`config.mk`:
```
export PLATFORM = asap7
export DESIGN_NAME = status_register_flat
export DESIGN_NICKNAME = d
export VERILOG_FILES = /design/src/rtl/status_register_if.sv /design/src/rtl/status_register.sv /design/src/flat_wrapper.sv
export SDC_FILE = /design/constraint.sdc
export NUM_CORES = 1
export LEC_CHECK = 0
export ABC_AREA = 1
export ABC_CLOCK_PERIOD_IN_PS = 198
export BUFFER_PORTS_ARGS = -buffer_cell BUFx3_ASAP7_75t_R
export CAP_MARGIN = 10
export CELL_PAD_IN_SITES_DETAIL_PLACEMENT = 1
export CELL_PAD_IN_SITES_GLOBAL_PLACEMENT = 1
export CORE_ASPECT_RATIO = 1.5
export CORE_MARGIN = 1
export CORE_UTILIZATION = 35
export CORNER = BC
export CTS_CLUSTER_DIAMETER = 8
export DETAILED_ROUTE_END_ITERATION = 8
export GPL_ROUTABILITY_DRIVEN = 0
export HOLD_SLACK_MARGIN = 2.0
export PLACE_DENSITY = 0.71
export RECOVER_POWER = 25
export SLEW_MARGIN = 20
export SYNTH_ARGS = -nofsm -noshare
export SYNTH_HDL_FRONTEND = slang
export SYNTH_SLANG_ARGS = --single-unit
```
`constraint.sdc`:
```
# times in ps, capacitances in fF
create_clock -name clk -period 198 [get_ports clk]
set_clock_uncertainty 20 [all_clocks]
set_input_delay 29.7 -clock clk [delete_from_list [all_inputs] [get_ports clk]]
set_output_delay 29.7 -clock clk [all_outputs]
set_load 3 [all_outputs]
```
`src/rtl/status_register_if.sv`:
```
// -----------------------------------------------------------------------------
// status_register_if
//
// Purpose:
//   Groups the write request and status outputs of status_register into one
//   bundle. The master side issues writes and observes the stored status. The
//   slave side is the register itself.
//
// Signals (all are plain logic nets or variables):
//   write_en        master -> slave  load new_state on the next rising clk edge
//   new_state       master -> slave  candidate state value (WIDTH bits)
//   current_state   slave  -> master registered stored state
//   state_changed   slave  -> master one-cycle pulse after a value-changing write
//   state_nonzero   slave  -> master high while current_state is non-zero
//   previous_state  slave  -> master value held before the last changing write
//
// Parameters:
//   WIDTH  data width in bits. It must match the WIDTH of the attached register.
// -----------------------------------------------------------------------------
interface status_register_if #(
  parameter int WIDTH = 8
);

  logic             write_en;
  logic [WIDTH-1:0] new_state;
  logic [WIDTH-1:0] current_state;
  logic             state_changed;
  logic             state_nonzero;
  logic [WIDTH-1:0] previous_state;

  modport master (
    output write_en,
    output new_state,
    input  current_state,
    input  state_changed,
    input  state_nonzero,
    input  previous_state
  );

  modport slave (
    input  write_en,
    input  new_state,
    output current_state,
    output state_changed,
    output state_nonzero,
    output previous_state
  );

endinterface : status_register_if

```
`src/rtl/status_register.sv`:
```
// -----------------------------------------------------------------------------
// status_register
//
// Purpose:
//   This block holds a WIDTH-bit status word, for example the game result:
//   8'h01 means player 1 won and 8'h02 means player 2 won.
//   - A write loads new_state at the next rising clk edge.
//   - state_changed pulses for one cycle only when the write altered the
//     stored value.
//   - state_nonzero is the OR of all bits of the stored value.
//   - Optionally, the block keeps the value that was replaced by the most
//     recent changing write.
//
// Ports:
//   clk   input   rising-edge clock for all state
//   rst   input   asynchronous, active-high reset. While it is high, every
//                 register is forced to its reset value and writes are ignored.
//   bus   status_register_if.slave
//         write_en, new_state      write request (inputs)
//         current_state            stored value (registered)
//         state_changed            one-cycle pulse after a changing write
//                                  (registered)
//         state_nonzero            |current_state (combinational)
//         previous_state           value before the last changing write
//
// Parameters:
//   WIDTH        state width in bits. It must match bus WIDTH.
//   RESET_VALUE  value loaded into current_state and previous_state on reset
//
// Configuration:
//   STATUS_REGISTER_HISTORY_EN
//     When defined, a history register captures the old current_state at each
//     changing write.
//     When undefined, previous_state is tied to RESET_VALUE and no history
//     register exists.
// -----------------------------------------------------------------------------
module status_register #(
  parameter int               WIDTH       = 8,
  parameter logic [WIDTH-1:0] RESET_VALUE = '0
) (
  input  logic              clk,
  input  logic              rst,
  status_register_if.slave  bus
);

  logic [WIDTH-1:0] state_q;
  logic [WIDTH-1:0] state_d;
  logic             changed_q;
  logic             changed_d;
  logic             write_changes;

  // A write only counts as an update when it alters the stored value. This
  // condition also qualifies the history capture, so rewriting the same value
  // leaves previous_state unchanged.
  assign write_changes = bus.write_en && (bus.new_state != state_q);

  always_comb begin
    state_d   = state_q;
    changed_d = 1'b0;
    if (write_changes) begin
      state_d   = bus.new_state;
      changed_d = 1'b1;
    end
  end

  always_ff @(posedge clk or posedge rst) begin
    if (rst) begin
      state_q   <= RESET_VALUE;
      changed_q <= 1'b0;
    end else begin
      state_q   <= state_d;
      changed_q <= changed_d;
    end
  end

`ifdef STATUS_REGISTER_HISTORY_EN
  logic [WIDTH-1:0] prev_q;
  logic [WIDTH-1:0] prev_d;

  always_comb begin
    prev_d = prev_q;
    if (write_changes) begin
      prev_d = state_q;
    end
  end

  always_ff @(posedge clk or posedge rst) begin
    if (rst) begin
      prev_q <= RESET_VALUE;
    end else begin
      prev_q <= prev_d;
    end
  end

  assign bus.previous_state = prev_q;
`else
  assign bus.previous_state = RESET_VALUE;
`endif

  assign bus.current_state = state_q;
  assign bus.state_changed = changed_q;
  assign bus.state_nonzero = |state_q;

endmodule : status_register

```
`src/flat_wrapper.sv`:
```
// flat-port wrapper written by rule: the top's interface ports become plain ports
module status_register_flat 
#(
  parameter int               WIDTH       = 8,
  parameter logic [WIDTH-1:0] RESET_VALUE = '0
)
  (clk, rst, bus_write_en, bus_new_state, bus_current_state, bus_state_changed, bus_state_nonzero, bus_previous_state);
  status_register_if #(.WIDTH(WIDTH)) bus_i ();
  input  logic clk;
  input  logic rst;
  input wire logic [$bits(bus_i.write_en)-1:0] bus_write_en;
  input wire logic [$bits(bus_i.new_state)-1:0] bus_new_state;
  output wire logic [$bits(bus_i.current_state)-1:0] bus_current_state;
  output wire logic [$bits(bus_i.state_changed)-1:0] bus_state_changed;
  output wire logic [$bits(bus_i.state_nonzero)-1:0] bus_state_nonzero;
  output wire logic [$bits(bus_i.previous_state)-1:0] bus_previous_state;
  assign bus_i.write_en = bus_write_en;
  assign bus_i.new_state = bus_new_state;
  assign bus_current_state = bus_i.current_state;
  assign bus_state_changed = bus_i.state_changed;
  assign bus_state_nonzero = bus_i.state_nonzero;
  assign bus_previous_state = bus_i.previous_state;
  status_register #(.WIDTH(WIDTH), .RESET_VALUE(RESET_VALUE)) u_core (.clk(clk), .rst(rst), .bus(bus_i));
endmodule
```
### Word-level counts from Yosys, hierarchy flattened

Index checks and enable logic that the tools add are counted.
Widths: inputs -> output; s select.

* RAM bits: 0
* output and inout port bits: 18
* bits in read-only memories: 0
* memories kept: 0
* register bits after elaboration: 9
* latch bits: 0

* multipliers: 0
* equal/unequal tests: 1
* bitwise logic cells: 0
* shift operators: 0
* div/mod/pow operators: 0
* mux-type cells: 1
* add/subtract/negate cells: 0
* magnitude comparators: 0
* reduce and logical (&&, ||, !) cells: 2

Operator list (number)
* $ne 8x8->1: 1
* $reduce_or 8->1: 1
* $logic_and 1x1->1: 1
* $mux 1: 1

### Longest topological paths before layout

Gate-level depths: netlist of run 1.

* word-level depth: 3
* gate-level depth with buffers: 7

### Worst setup path before layout of run 1

OpenSTA, ideal clock, no wires.

* path kind: register -> register
* start point: register u_core.state_q[5] (netlist: u_core.bus.current_state[5])
* end point: register u_core.state_q[2] (netlist: u_core.bus.current_state[2])
* required time: 163.1 ps
* setup time: 14.9 ps
* clock period less this slack: 177.2 ps
* cell stages (with the launch flop): 7
* buffers on the path: 0
* arrival time: 142.3 ps
* path slack: 20.8 ps
* cells stage by stage: DFFASRHQNx1 -> XNOR2x1 -> NOR2x1 -> NAND2x1 -> OAI21x1 -> NAND2x1 -> NAND2x2

* cells in the longest elaborated chain, start to end: 2

RTL lines
* from (decl): RTL line status_register.sv:46 `logic [WIDTH-1:0] state_q;`
* from (signal assigned): RTL line status_register.sv:71 `state_q <= state_d;`
* $ne 8x8->1: RTL line status_register.sv:55 `assign write_changes = bus.write_en && (bus.new_state != state_q);`
* $logic_and 1x1->1: RTL line status_register.sv:55

Every way passes these cells.
A chain may end at the register's enable or synchronous reset.

### Worst setup path in the final report of run 1

* start point: register u_core.state_q[0] (netlist: u_core.bus.current_state[0])
* end point: output bus_state_nonzero

* cells in the longest elaborated chain, start to end: 1

RTL lines
* $reduce_or 8->1: RTL line status_register.sv:102 `assign bus.state_nonzero = |state_q;`
* to (decl): RTL line flat_wrapper.sv:15 `output wire logic [$bits(bus_i.state_nonzero)-1:0] bus_state_nonzero;`

Every way passes these cells.

==> flow_metrics.tcl, run 1 <==
set metrics [dict create \
    status "complete, no violations" \
    slew-limit-headroom_pct 81.5 \
    fin_ws_ps 9.64 \
    yosysTopAreaCell "DFFASRHQNx1" \
    viasPerCell 4.20 \
    synthSimpleGateAreaFrac_pct 32.6 \
    grt_pass1_vias 859 \
    endpoint_kind "primary output" \
    grt_setup_unrepaired "no" \
    endpoint "bus_state_nonzero" \
    nNetsFinal 142 \
    grt_pass1_wl_um 368 \
    syn_to_final_growth_pct 38.8 \
    r2r_cells 7 \
    worstSetupPathType "reg2out" \
    cp-start-kind "flop" \
    cts_buffer_depth 2 \
    yosysTopAreaCellShare_pct 30.2 \
    row_count 25 \
    synth-compound-area-share_pct 2.06 \
    synth_area_um2 11.3 \
    core-area_um2 31.0 \
    syn_inst 88 \
    crit_start "u_core.bus.current_state[0]$_DFFE_PP0P_" \
    crit_arrival_ps 139 \
    max_clock_freq_ghz 5.31 \
    synth_warnings 1 \
    dr.first_iter.drc_count 8 \
    wirelength_um 218 \
    cts-buffers-inserted 3 \
    dp_hpwl_um 186 \
    seq_area_frac_synth_pct 30.2 \
    drc 0 \
    grt_usage_pct 5.13 \
    crit_fanout 4 \
    diodes 0 \
    htreeDepth 1 \
    synth.distinct_cells 15 \
    utilization_pct 50.7 \
    io_pins 29 \
    synth_area_leaders "DFFASRHQNx1 30%, NAND2x1 21%, XNOR2x1 12%" \
    hold_violations 0 \
    overflow 0 \
    max_cap_violations 0 \
    period_needed_ps 188 \
    finalSetupTns_ps 0 \
    fp.dieW_um 6.64 \
    final-setup-viol-count 0 \
    power.leakage_nw 8.71 \
    start_util_pct 36.5 \
    cts_tree "built" \
    wire_per_inst_um 1.21 \
    postRouteAntennaNets 0 \
    reg2reg_to "u_core.bus.current_state[7]$_DFFE_PP0P_" \
    multi_input_area_um2 6.60 \
    postCtsSetupBuffers 0 \
    cp.required_ps 148 \
    reg2reg_setup_slack_ps 13 \
    clockRootBuffer "BUFx2" \
    num_vias 756 \
    post-route-period-util_pct 95.1 \
    ir_drop_v 0.00265 \
    p_per_area_mw_per_mm2 14100 \
    dieArea_um2 59.5 \
    layout-drive-gt1-share_pct 37.7 \
    syn_area_per_cell_um2 0.129 \
    regArea_um2 3.41 \
    ys_ff_latch 9 \
    worstMarginPinSlew_ps 59.2 \
    synth_xor_area_share_pct 23.7 \
    die_h_um 8.96 \
    fillers 248 \
    r2r_start "u_core.bus.current_state[2]$_DFFE_PP0P_" \
    post-place-ws_ps 14.3 \
    synth_adder_area_share_pct 0 \
    clock-sinks 9 \
    synth_comb_area_leader "simple AND/OR/NAND/NOR gates" \
    clk_latency_ps 29 \
    port_buffers 20 \
    dr.pass1.iters 2 \
    grt_max_degree 10 \
    fin_total_pwr_mw 0.221 \
    drv_slew 0 \
    holdCritPathClass "in2async" \
    clk_pin_slew_ps 13 \
]
[critical path: stages (launching register included)]
cell         delay (ps)
DFFASRHQNx1          55
AND4x2               32
NAND2x1               7
BUFx3                15
[stage by stage]
| stage | instances | instance area, um^2 | hold WS, ps |
|---|---|---|---|
| after CTS | 180 | 15.7 | 3.34 |
| after global placement | 167 | 14.8 | 22.3 |
| after floorplan | 103 | 12.0 | 6.84 |
| after detailed placement | 167 | 14.8 | 22.4 |
| after global routing | 180 | 15.7 | 4.00 |
| final | 180 | 15.7 | 4.02 |
[layout by cell type (no fill, tap or decap)]
master,n
NAND2x1,27
BUFx3,21
BUFx2,14
INVx1,11
DFFASRHQNx1,9
TIEHIx1,9
XOR2x2,8
XNOR2x1,8
TIELOx1,8
NOR2x1,6
NAND2x2,4
AOI21x1,1
OAI21x1,1
AND4x2,1
AND4x1,1
BUFx6f,1
[metal layers]
metal / part of all wire, % / wire length [um] / global-route usage (%) / vias up
M2: 32 / 69 / 9.39 / 400
M4: 7.8 / 17 / 2.04 / 20
M7: 0 / 0 / 0 / -
M3: 53 / 115 / 10.2 / 34
M1: - / - / - / 302
M5: 7.3 / 16 / 3.59 / 0
M6: 0 / 0 / 0 / 0
[where the power goes]
part | switching [mW] | internal (mW)
Sequential | 0.0101 | 0.0608
Clock | 0.0247 | 0.0267
Combinational | 0.0495 | 0.0498
Total | 0.0842 | 0.137
[registers in the layout, indices dropped and copies added (netlist names)]
register / flops
u_core.bus.current_state: 8
u_core.bus.state_changed: 1
[area by class of cell]
type | instances | area share (%)
Clock buffer | 4 | 1.86
Inverter | 11 | 3.06
Multi-Input combinational cell | 57 | 42.1
Sequential cell | 9 | 21.7
Tap cell | 50 | 9.29
Tie cell | 17 | 4.74
Timing Repair Buffer | 32 | 17.3
[cell usage after synthesis, drive strengths merged]
library cell   n
AND4           2
AOI21          1
BUF            9
DFFASRHQN      9
INV           11
NAND2         31
NOR2           6
OAI21          1
TIEHI          1
TIELO          1
XNOR2          8
XOR2           8
[worst min-delay path by stage]
stage | startpoint | end | cells after the start
floorplan | rst | u_core.bus.current_state[0]$_DFFE_PP0P_ | 1
global placement | rst | u_core.bus.current_state[1]$_DFFE_PP0P_ | 2
detailed placement | rst | u_core.bus.current_state[4]$_DFFE_PP0P_ | 2
CTS | rst | u_core.bus.current_state[4]$_DFFE_PP0P_ | 3
global route | rst | u_core.bus.current_state[4]$_DFFE_PP0P_ | 3
finish | rst | u_core.bus.current_state[1]$_DFFE_PP0P_ | 3
[what timing repair did]
item | CTS | global route
hold buffers | 9 | 0
setup endpoints to repair | 0 | 0
resized for setup | 0 | 0
endpoints found under the hold margin | 17 | 0
[logic make-up (layout without fill, tap and decap cells)]
family          count (synthesis)  after routing
simple gates                   39             39
buf+inv                        20             47
xor+xnor                       16             16
flops                           9              9
other cells                     2             17
compound gates                  2              2
Power figures use the tool's default switching activity.
==> run 2: changes to the inputs <==
--- a/config.mk
+++ b/config.mk
@@ -12,7 +12,7 @@
 export CELL_PAD_IN_SITES_DETAIL_PLACEMENT = 1
 export CELL_PAD_IN_SITES_GLOBAL_PLACEMENT = 1
 export CORE_ASPECT_RATIO = 1.5
-export CORE_MARGIN = 1
+export CORE_MARGIN = 1.5
 export CORE_UTILIZATION = 35
 export CORNER = BC
 export CTS_CLUSTER_DIAMETER = 8
==> run 2 against run 1 <==
Compared with the run above: count of clock-buffer cells in the layout unchanged; via count is 0.40% higher; utilization increased by 1.6 points; combinational power grew 8%; non-clock buffer count rose by 5; die area grew 28%; total power rose by 2.8%; sequential cell count unchanged; global-route usage shrank 0.99 points; sequential share of layout area decreased by 0.66 points; largest cell class unchanged; largest power group unchanged.
==> flow_metrics.tcl, run 2 (synthesis results as in run 1) <==
set metrics [dict create \
    slowest_delay_ps 51 \
    multi_input_area_um2 6.72 \
    critPathBufInv 2 \
    max_cap_violations 0 \
    ir_drop_v 0.00297 \
    power.leakage_nw 9.16 \
    p_per_area_mw_per_mm2 14100 \
    finalSetupTns_ps 0 \
    grt_pass1_wl_um 385 \
    cp.required_ps 148 \
    grt_usage_pct 4.15 \
    wire_per_inst_um 1.30 \
    final_common_cell "BUFx3" \
    drv_slew 0 \
    viasPerCell 4.10 \
    path_cells "BUFx3 -> AND4x2 -> NAND2x1 -> BUFx3" \
    r2r_start "u_core.bus.current_state[3]$_DFFE_PP0P_" \
    drc 0 \
    layout_common_cells "27 x BUFx3, 25 x NAND2x1, 14 x BUFx2, 11 x INVx1" \
    cp_slowest_cell "DFFASRHQNx1" \
    dp_hpwl_um 204 \
    cp-start-kind "flop" \
    grt_pass1_vias 847 \
    cts-buffers-inserted 3 \
    holdCritPathClass "in2async" \
    start_util_pct 36.5 \
    syn_to_final_growth_pct 43.2 \
    nNetsFinal 147 \
    cp_top_family "flip-flops" \
    htreeDepth 1 \
    overflow 0 \
    r2r_cells 8 \
    clockRootBuffer "BUFx2" \
    period_needed_ps 195 \
    dr.first_iter.drc_count 23 \
    grt_max_degree 10 \
    diodes 0 \
    cts_tree "built" \
    final-setup-viol-count 0 \
    critical_path_depth 4 \
    status "complete, no violations" \
    num_vias 759 \
    fin_total_pwr_mw 0.228 \
    die_h_um 9.96 \
    post-route-period-util_pct 98.5 \
    postRouteAntennaNets 0 \
    reg2reg_setup_slack_ps 6 \
    hold_violations 0 \
    reg2reg_to "u_core.bus.current_state[5]$_DFFE_PP0P_" \
    largest_reg_flops 8 \
    clk_latency_ps 29 \
    critPathMostFrequentCell "BUFx3" \
    crit_fanout 3 \
    regArea_um2 3.41 \
    wirelength_um 240 \
    worstMarginPinSlew_ps 63.1 \
    port_buffers 20 \
    grt_setup_unrepaired "yes" \
    core-area_um2 31.0 \
    crit_start "u_core.bus.current_state[3]$_DFFE_PP0P_" \
    max_clock_freq_ghz 5.13 \
    dieArea_um2 76.1 \
    worstSetupPathType "reg2out" \
    slew-limit-headroom_pct 80.3 \
    row_count 25 \
    endpoint_kind "primary output" \
    fp.dieW_um 7.64 \
    cts_buffer_depth 2 \
    dr.pass1.iters 3 \
    layout-drive-gt1-share_pct 41.5 \
    io_pins 29 \
    crit_arrival_ps 145 \
    fillers 236 \
    clock-sinks 9 \
    clk_pin_slew_ps 13 \
]
run 2: cell count changes in the layout (fill, tap and decap cells not counted):
cell     before  now
NAND2x2       4    6
NAND2x1      27   25
BUFx6f        1    0
BUFx3        21   27
run 2: worst min-delay path: stages:
cell and delay [ps]:
BUFx2 10, BUFx2 12, INVx1 25
run 2: how the worst max path moves through the flow:
| stage | endpoint | slack [ps] |
|---|---|---|
| 4_1_cts | bus_state_nonzero | 0.8 |
| 2_1_floorplan | u_core.bus.current_state[2]$_DFFE_PP0P_ | 21 |
| 3_3_place_gp | u_core.bus.current_state[7]$_DFFE_PP0P_ | 10 |
| 3_5_place_dp | u_core.bus.current_state[7]$_DFFE_PP0P_ | 9 |
| 5_1_grt | bus_state_nonzero | -3 |
| 6_report | bus_state_nonzero | 3 |
run 2: final cells by class:
type / count / share of cell area (%)
inverter: 11 / 2.97
multi-input combinational: 57 / 41.5
sequential: 9 / 21.1
clock buffer: 4 / 1.80
tap: 50 / 9.00
timing repair buffer: 37 / 19.1
tie: 17 / 4.59
run 2: routing by layer:
| layer | part of all wire, % | wire (um) | global-route usage, % | up-vias |
|---|---|---|---|---|
| M1 | - | - | - | 310 |
| M2 | 33 | 80 | 6.99 | 397 |
| M3 | 54 | 129 | 8.92 | 34 |
| M4 | 6.7 | 16 | 1.52 | 18 |
| M5 | 5.8 | 14 | 2.70 | 0 |
| M6 | 0 | 0 | 0 | 0 |
| M7 | 0 | 0 | 0 | - |
run 2: stage by stage:
stage	utilization, %	setup WS (ps)	hold WS (ps)	cell area (um^2)	std cells
after global routing	52.3	-3.36	4.61	16.2	185
after detailed placement	48.3	9.00	22.2	15.0	170
final	52.3	2.90	4.43	16.2	185
after floorplan	-	20.8	6.84	12.0	103
after global placement	48.3	10.3	21.9	15.0	170
after CTS	52.0	0.830	3.22	16.1	185
run 2: where the power goes:
part / internal, mW / leakage, nW / switching [mW] / total (mW)
clock network: 0.0267 / 0.174 / 0.0244 / 0.0511
registers: 0.0608 / 1.05 / 0.00877 / 0.0695
logic: 0.0540 / 7.94 / 0.0530 / 0.107
run 2: timing repair:
action / 4_1_cts / 5_1_grt
gates resized for setup: 0 / 2
pin swaps: 0 / 4
hold endpoints to repair: 17 / 0
setup buffers: 2 / 0
endpoints found under the setup margin: 1 / 3
hold buffers: 9 / 0
==> run 3: changes to the inputs <==
--- a/config.mk
+++ b/config.mk
@@ -5,21 +5,20 @@
 export SDC_FILE = /design/constraint.sdc
 export NUM_CORES = 1
 export LEC_CHECK = 0
-export ABC_AREA = 1
 export ABC_CLOCK_PERIOD_IN_PS = 198
 export BUFFER_PORTS_ARGS = -buffer_cell BUFx3_ASAP7_75t_R
 export CAP_MARGIN = 10
 export CELL_PAD_IN_SITES_DETAIL_PLACEMENT = 1
 export CELL_PAD_IN_SITES_GLOBAL_PLACEMENT = 1
 export CORE_ASPECT_RATIO = 1.5
-export CORE_MARGIN = 1.5
+export CORE_MARGIN = 3
 export CORE_UTILIZATION = 35
 export CORNER = BC
 export CTS_CLUSTER_DIAMETER = 8
 export DETAILED_ROUTE_END_ITERATION = 8
 export GPL_ROUTABILITY_DRIVEN = 0
 export HOLD_SLACK_MARGIN = 2.0
-export PLACE_DENSITY = 0.71
+export PLACE_DENSITY = 0.72
 export RECOVER_POWER = 25
 export SLEW_MARGIN = 20
 export SYNTH_ARGS = -nofsm -noshare
==> run 3 against run 2 <==
Compared with the run above: the run now ends with negative setup slack unresolved; global-route usage shrank 1.9 points; utilization grew 2.3 points; synthesized area shrank 16%; worst setup slack lost 5.3 ps; critical endpoint unchanged.
==> flow_metrics.tcl, run 3 <==
set metrics [dict create \
    status "finished, violations left" \
    violations "negative setup slack" \
    drv_slew 0 \
    io_pins 29 \
    grt_usage_pct 2.29 \
    final_common_cell "BUFx3" \
    yosysTopAreaCellShare_pct 35.7 \
    critical_path_depth 4 \
    r2r_start "u_core.bus.current_state[3]$_DFFE_PP0P_" \
    synthFlopType "DFFASRHQNx1" \
    max_cap_violations 0 \
    clk_pin_slew_ps 14 \
    crit_fanout 2 \
    htreeDepth 1 \
    wirelength_um 230 \
    final_area_um2 13.6 \
    overflow 0 \
    dp_hpwl_um 216 \
    postRouteAntennaNets 0 \
    dieArea_um2 127 \
    synthTopCellsByCount "11 x INVx1, 9 x DFFASRHQNx1" \
    reg2reg_setup_slack_ps 3 \
    fp.dieW_um 10.3 \
    cts-buffers-inserted 3 \
    wire_per_inst_um 1.59 \
    dpl_cell_area_um2 12.7 \
    synth.distinct_cells 14 \
    grt_pass1_wl_um 355 \
    slowest_delay_ps 44 \
    core-area_um2 25.0 \
    r2r_cells 6 \
    grt_setup_unrepaired "yes" \
    clock-sinks 9 \
    seq_area_frac_synth_pct 35.7 \
    path_cells "AND4x2 -> AND5x1 -> INVx1 -> BUFx3" \
    diodes 0 \
    dr.first_iter.drc_count 1 \
    synth_warnings 1 \
    p_per_area_mw_per_mm2 16600 \
    drc 0 \
    cp_top_family "simple AND/OR/NAND/NOR gates" \
    synth_area_leaders "DFFASRHQNx1 36%, AO211x2 20%, XOR2x1 15%" \
    critPathBufInv 2 \
    final-setup-viol-count 1 \
    ir_drop_v 0.00684 \
    max_clock_freq_ghz 4.99 \
    synthMostInstantiatedCell "INVx1" \
    layout_common_cells "27 x BUFx3, 11 x INVx1, 9 x DFFASRHQNx1, 9 x TIEHIx1" \
    cp.required_ps 148 \
    start_util_pct 38.2 \
    cts_buffer_depth 2 \
    num_vias 616 \
    clockRootBuffer "BUFx2" \
    clk_latency_ps 29 \
    dr.pass1.iters 2 \
    grt_max_degree 10 \
    nNetsFinal 113 \
    syn_to_final_growth_pct 42.9 \
    period_needed_ps 200 \
    syn_inst 62 \
    endpoint_kind "primary output" \
    port_buffers 20 \
    grt_pass1_vias 686 \
    syn_area_per_cell_um2 0.154 \
    layout-drive-gt1-share_pct 51.5 \
    worstMarginPinSlew_ps 51.5 \
    endpoint "bus_state_nonzero" \
    cts_tree "built" \
    post-place-ws_ps 6.46 \
    hold_violations 0 \
    synth_area_um2 9.55 \
    row_count 22 \
    viasPerCell 4.25 \
    synth_async_sr_flop_share_pct 100 \
    post-route-period-util_pct 101 \
    crit_start "u_core.bus.current_state[3]$_DFFE_PP0P_" \
    holdCritPathClass "in2reg" \
    die_h_um 12.4 \
    cp-start-kind "flop" \
    finalSetupTns_ps -2.37 \
    reg2reg_to "u_core.bus.current_state[2]$_DFFE_PP0P_" \
    crit_arrival_ps 151 \
    ys_ff_latch 9 \
    cp_slowest_cell "DFFASRHQNx1" \
    power.leakage_nw 6.57 \
    yosysTopAreaCell "DFFASRHQNx1" \
    slew-limit-headroom_pct 83.9 \
    fin_ws_ps -2.37 \
    worstSetupPathType "reg2out" \
    largest_reg_flops 8 \
]
-- run 3: cell count changes after synthesis, sizes merged, moves of 6 or more --
cell	change
NOR2	-6
OA21	+8
AO211	+8
XNOR2	-8
NAND2	-31
-- run 3: cell type report --
cell class | count | area, um^2
timing repair buffer | 30 | 2.58
tap | 44 | 1.28
clock buffer | 4 | 0.452
multi-input combinational | 29 | 4.64
fill | 196 | 11.4
tie | 17 | 0.744
inverter | 12 | 0.539
sequential | 9 | 3.41
-- run 3: report_power, final --
group / switching, mW / total [mW] / internal (mW)
sequential: 0.00563 / 0.0705 / 0.0649
clock: 0.0242 / 0.0782 / 0.0540
combinational: 0.0379 / 0.0779 / 0.0400
total: 0.0678 / 0.227 / 0.159
-- run 3: stage by stage --
step	instances	hold WS [ps]	utilization, %	power (mW)
floorplan	77	6.84	-	0.125
global placement	135	19.5	50.8	0.145
detailed placement	135	19.7	50.8	0.145
CTS	145	3.68	54.6	0.229
global route	145	3.25	54.5	0.235
finish	145	4.01	54.5	0.227
-- run 3: kinds of logic after synthesis --
family / share of synthesized area (%)
other cells: 0.916
simple gates: 4.58
xor+xnor: 14.7
flops: 35.7
compound gates: 29.3
buf+inv: 14.8
-- run 3: layer usage --
layer,routed length [um],up-vias,track usage (%)
M6,0,0,0
M3,107,35,4.74
M2,65,319,3.25
M7,0,-,0
M5,27,0,1.94
M1,-,242,-
M4,29,20,1.38
-- run 3: repair_timing --
item                                   CTS  global route
resized for setup                        0             0
setup buffers                            4             0
hold buffers                             2             0
pin swaps                                1            10
endpoints found under the hold margin    9             0
setup endpoints to repair                1             9
-- run 3: tightest hold or removal path, stage by stage --
cell and delay, ps:
BUFx3 11, AO211x2 13, OA21x2 11
-- run 3: worst min path at each step --
stage | cells after the start | slack [ps] | from | endpoint
4_1_cts | 3 | 4 | bus_new_state[1] | u_core.bus.current_state[1]$_DFFE_PP0P_
3_5_place_dp | 2 | 20 | rst | u_core.bus.current_state[1]$_DFFE_PP0P_
5_1_grt | 3 | 3 | bus_new_state[3] | u_core.bus.current_state[3]$_DFFE_PP0P_
2_1_floorplan | 1 | 7 | rst | u_core.bus.current_state[0]$_DFFE_PP0P_
6_report | 3 | 4 | bus_new_state[3] | u_core.bus.current_state[3]$_DFFE_PP0P_
3_3_place_gp | 2 | 19 | rst | u_core.bus.current_state[1]$_DFFE_PP0P_
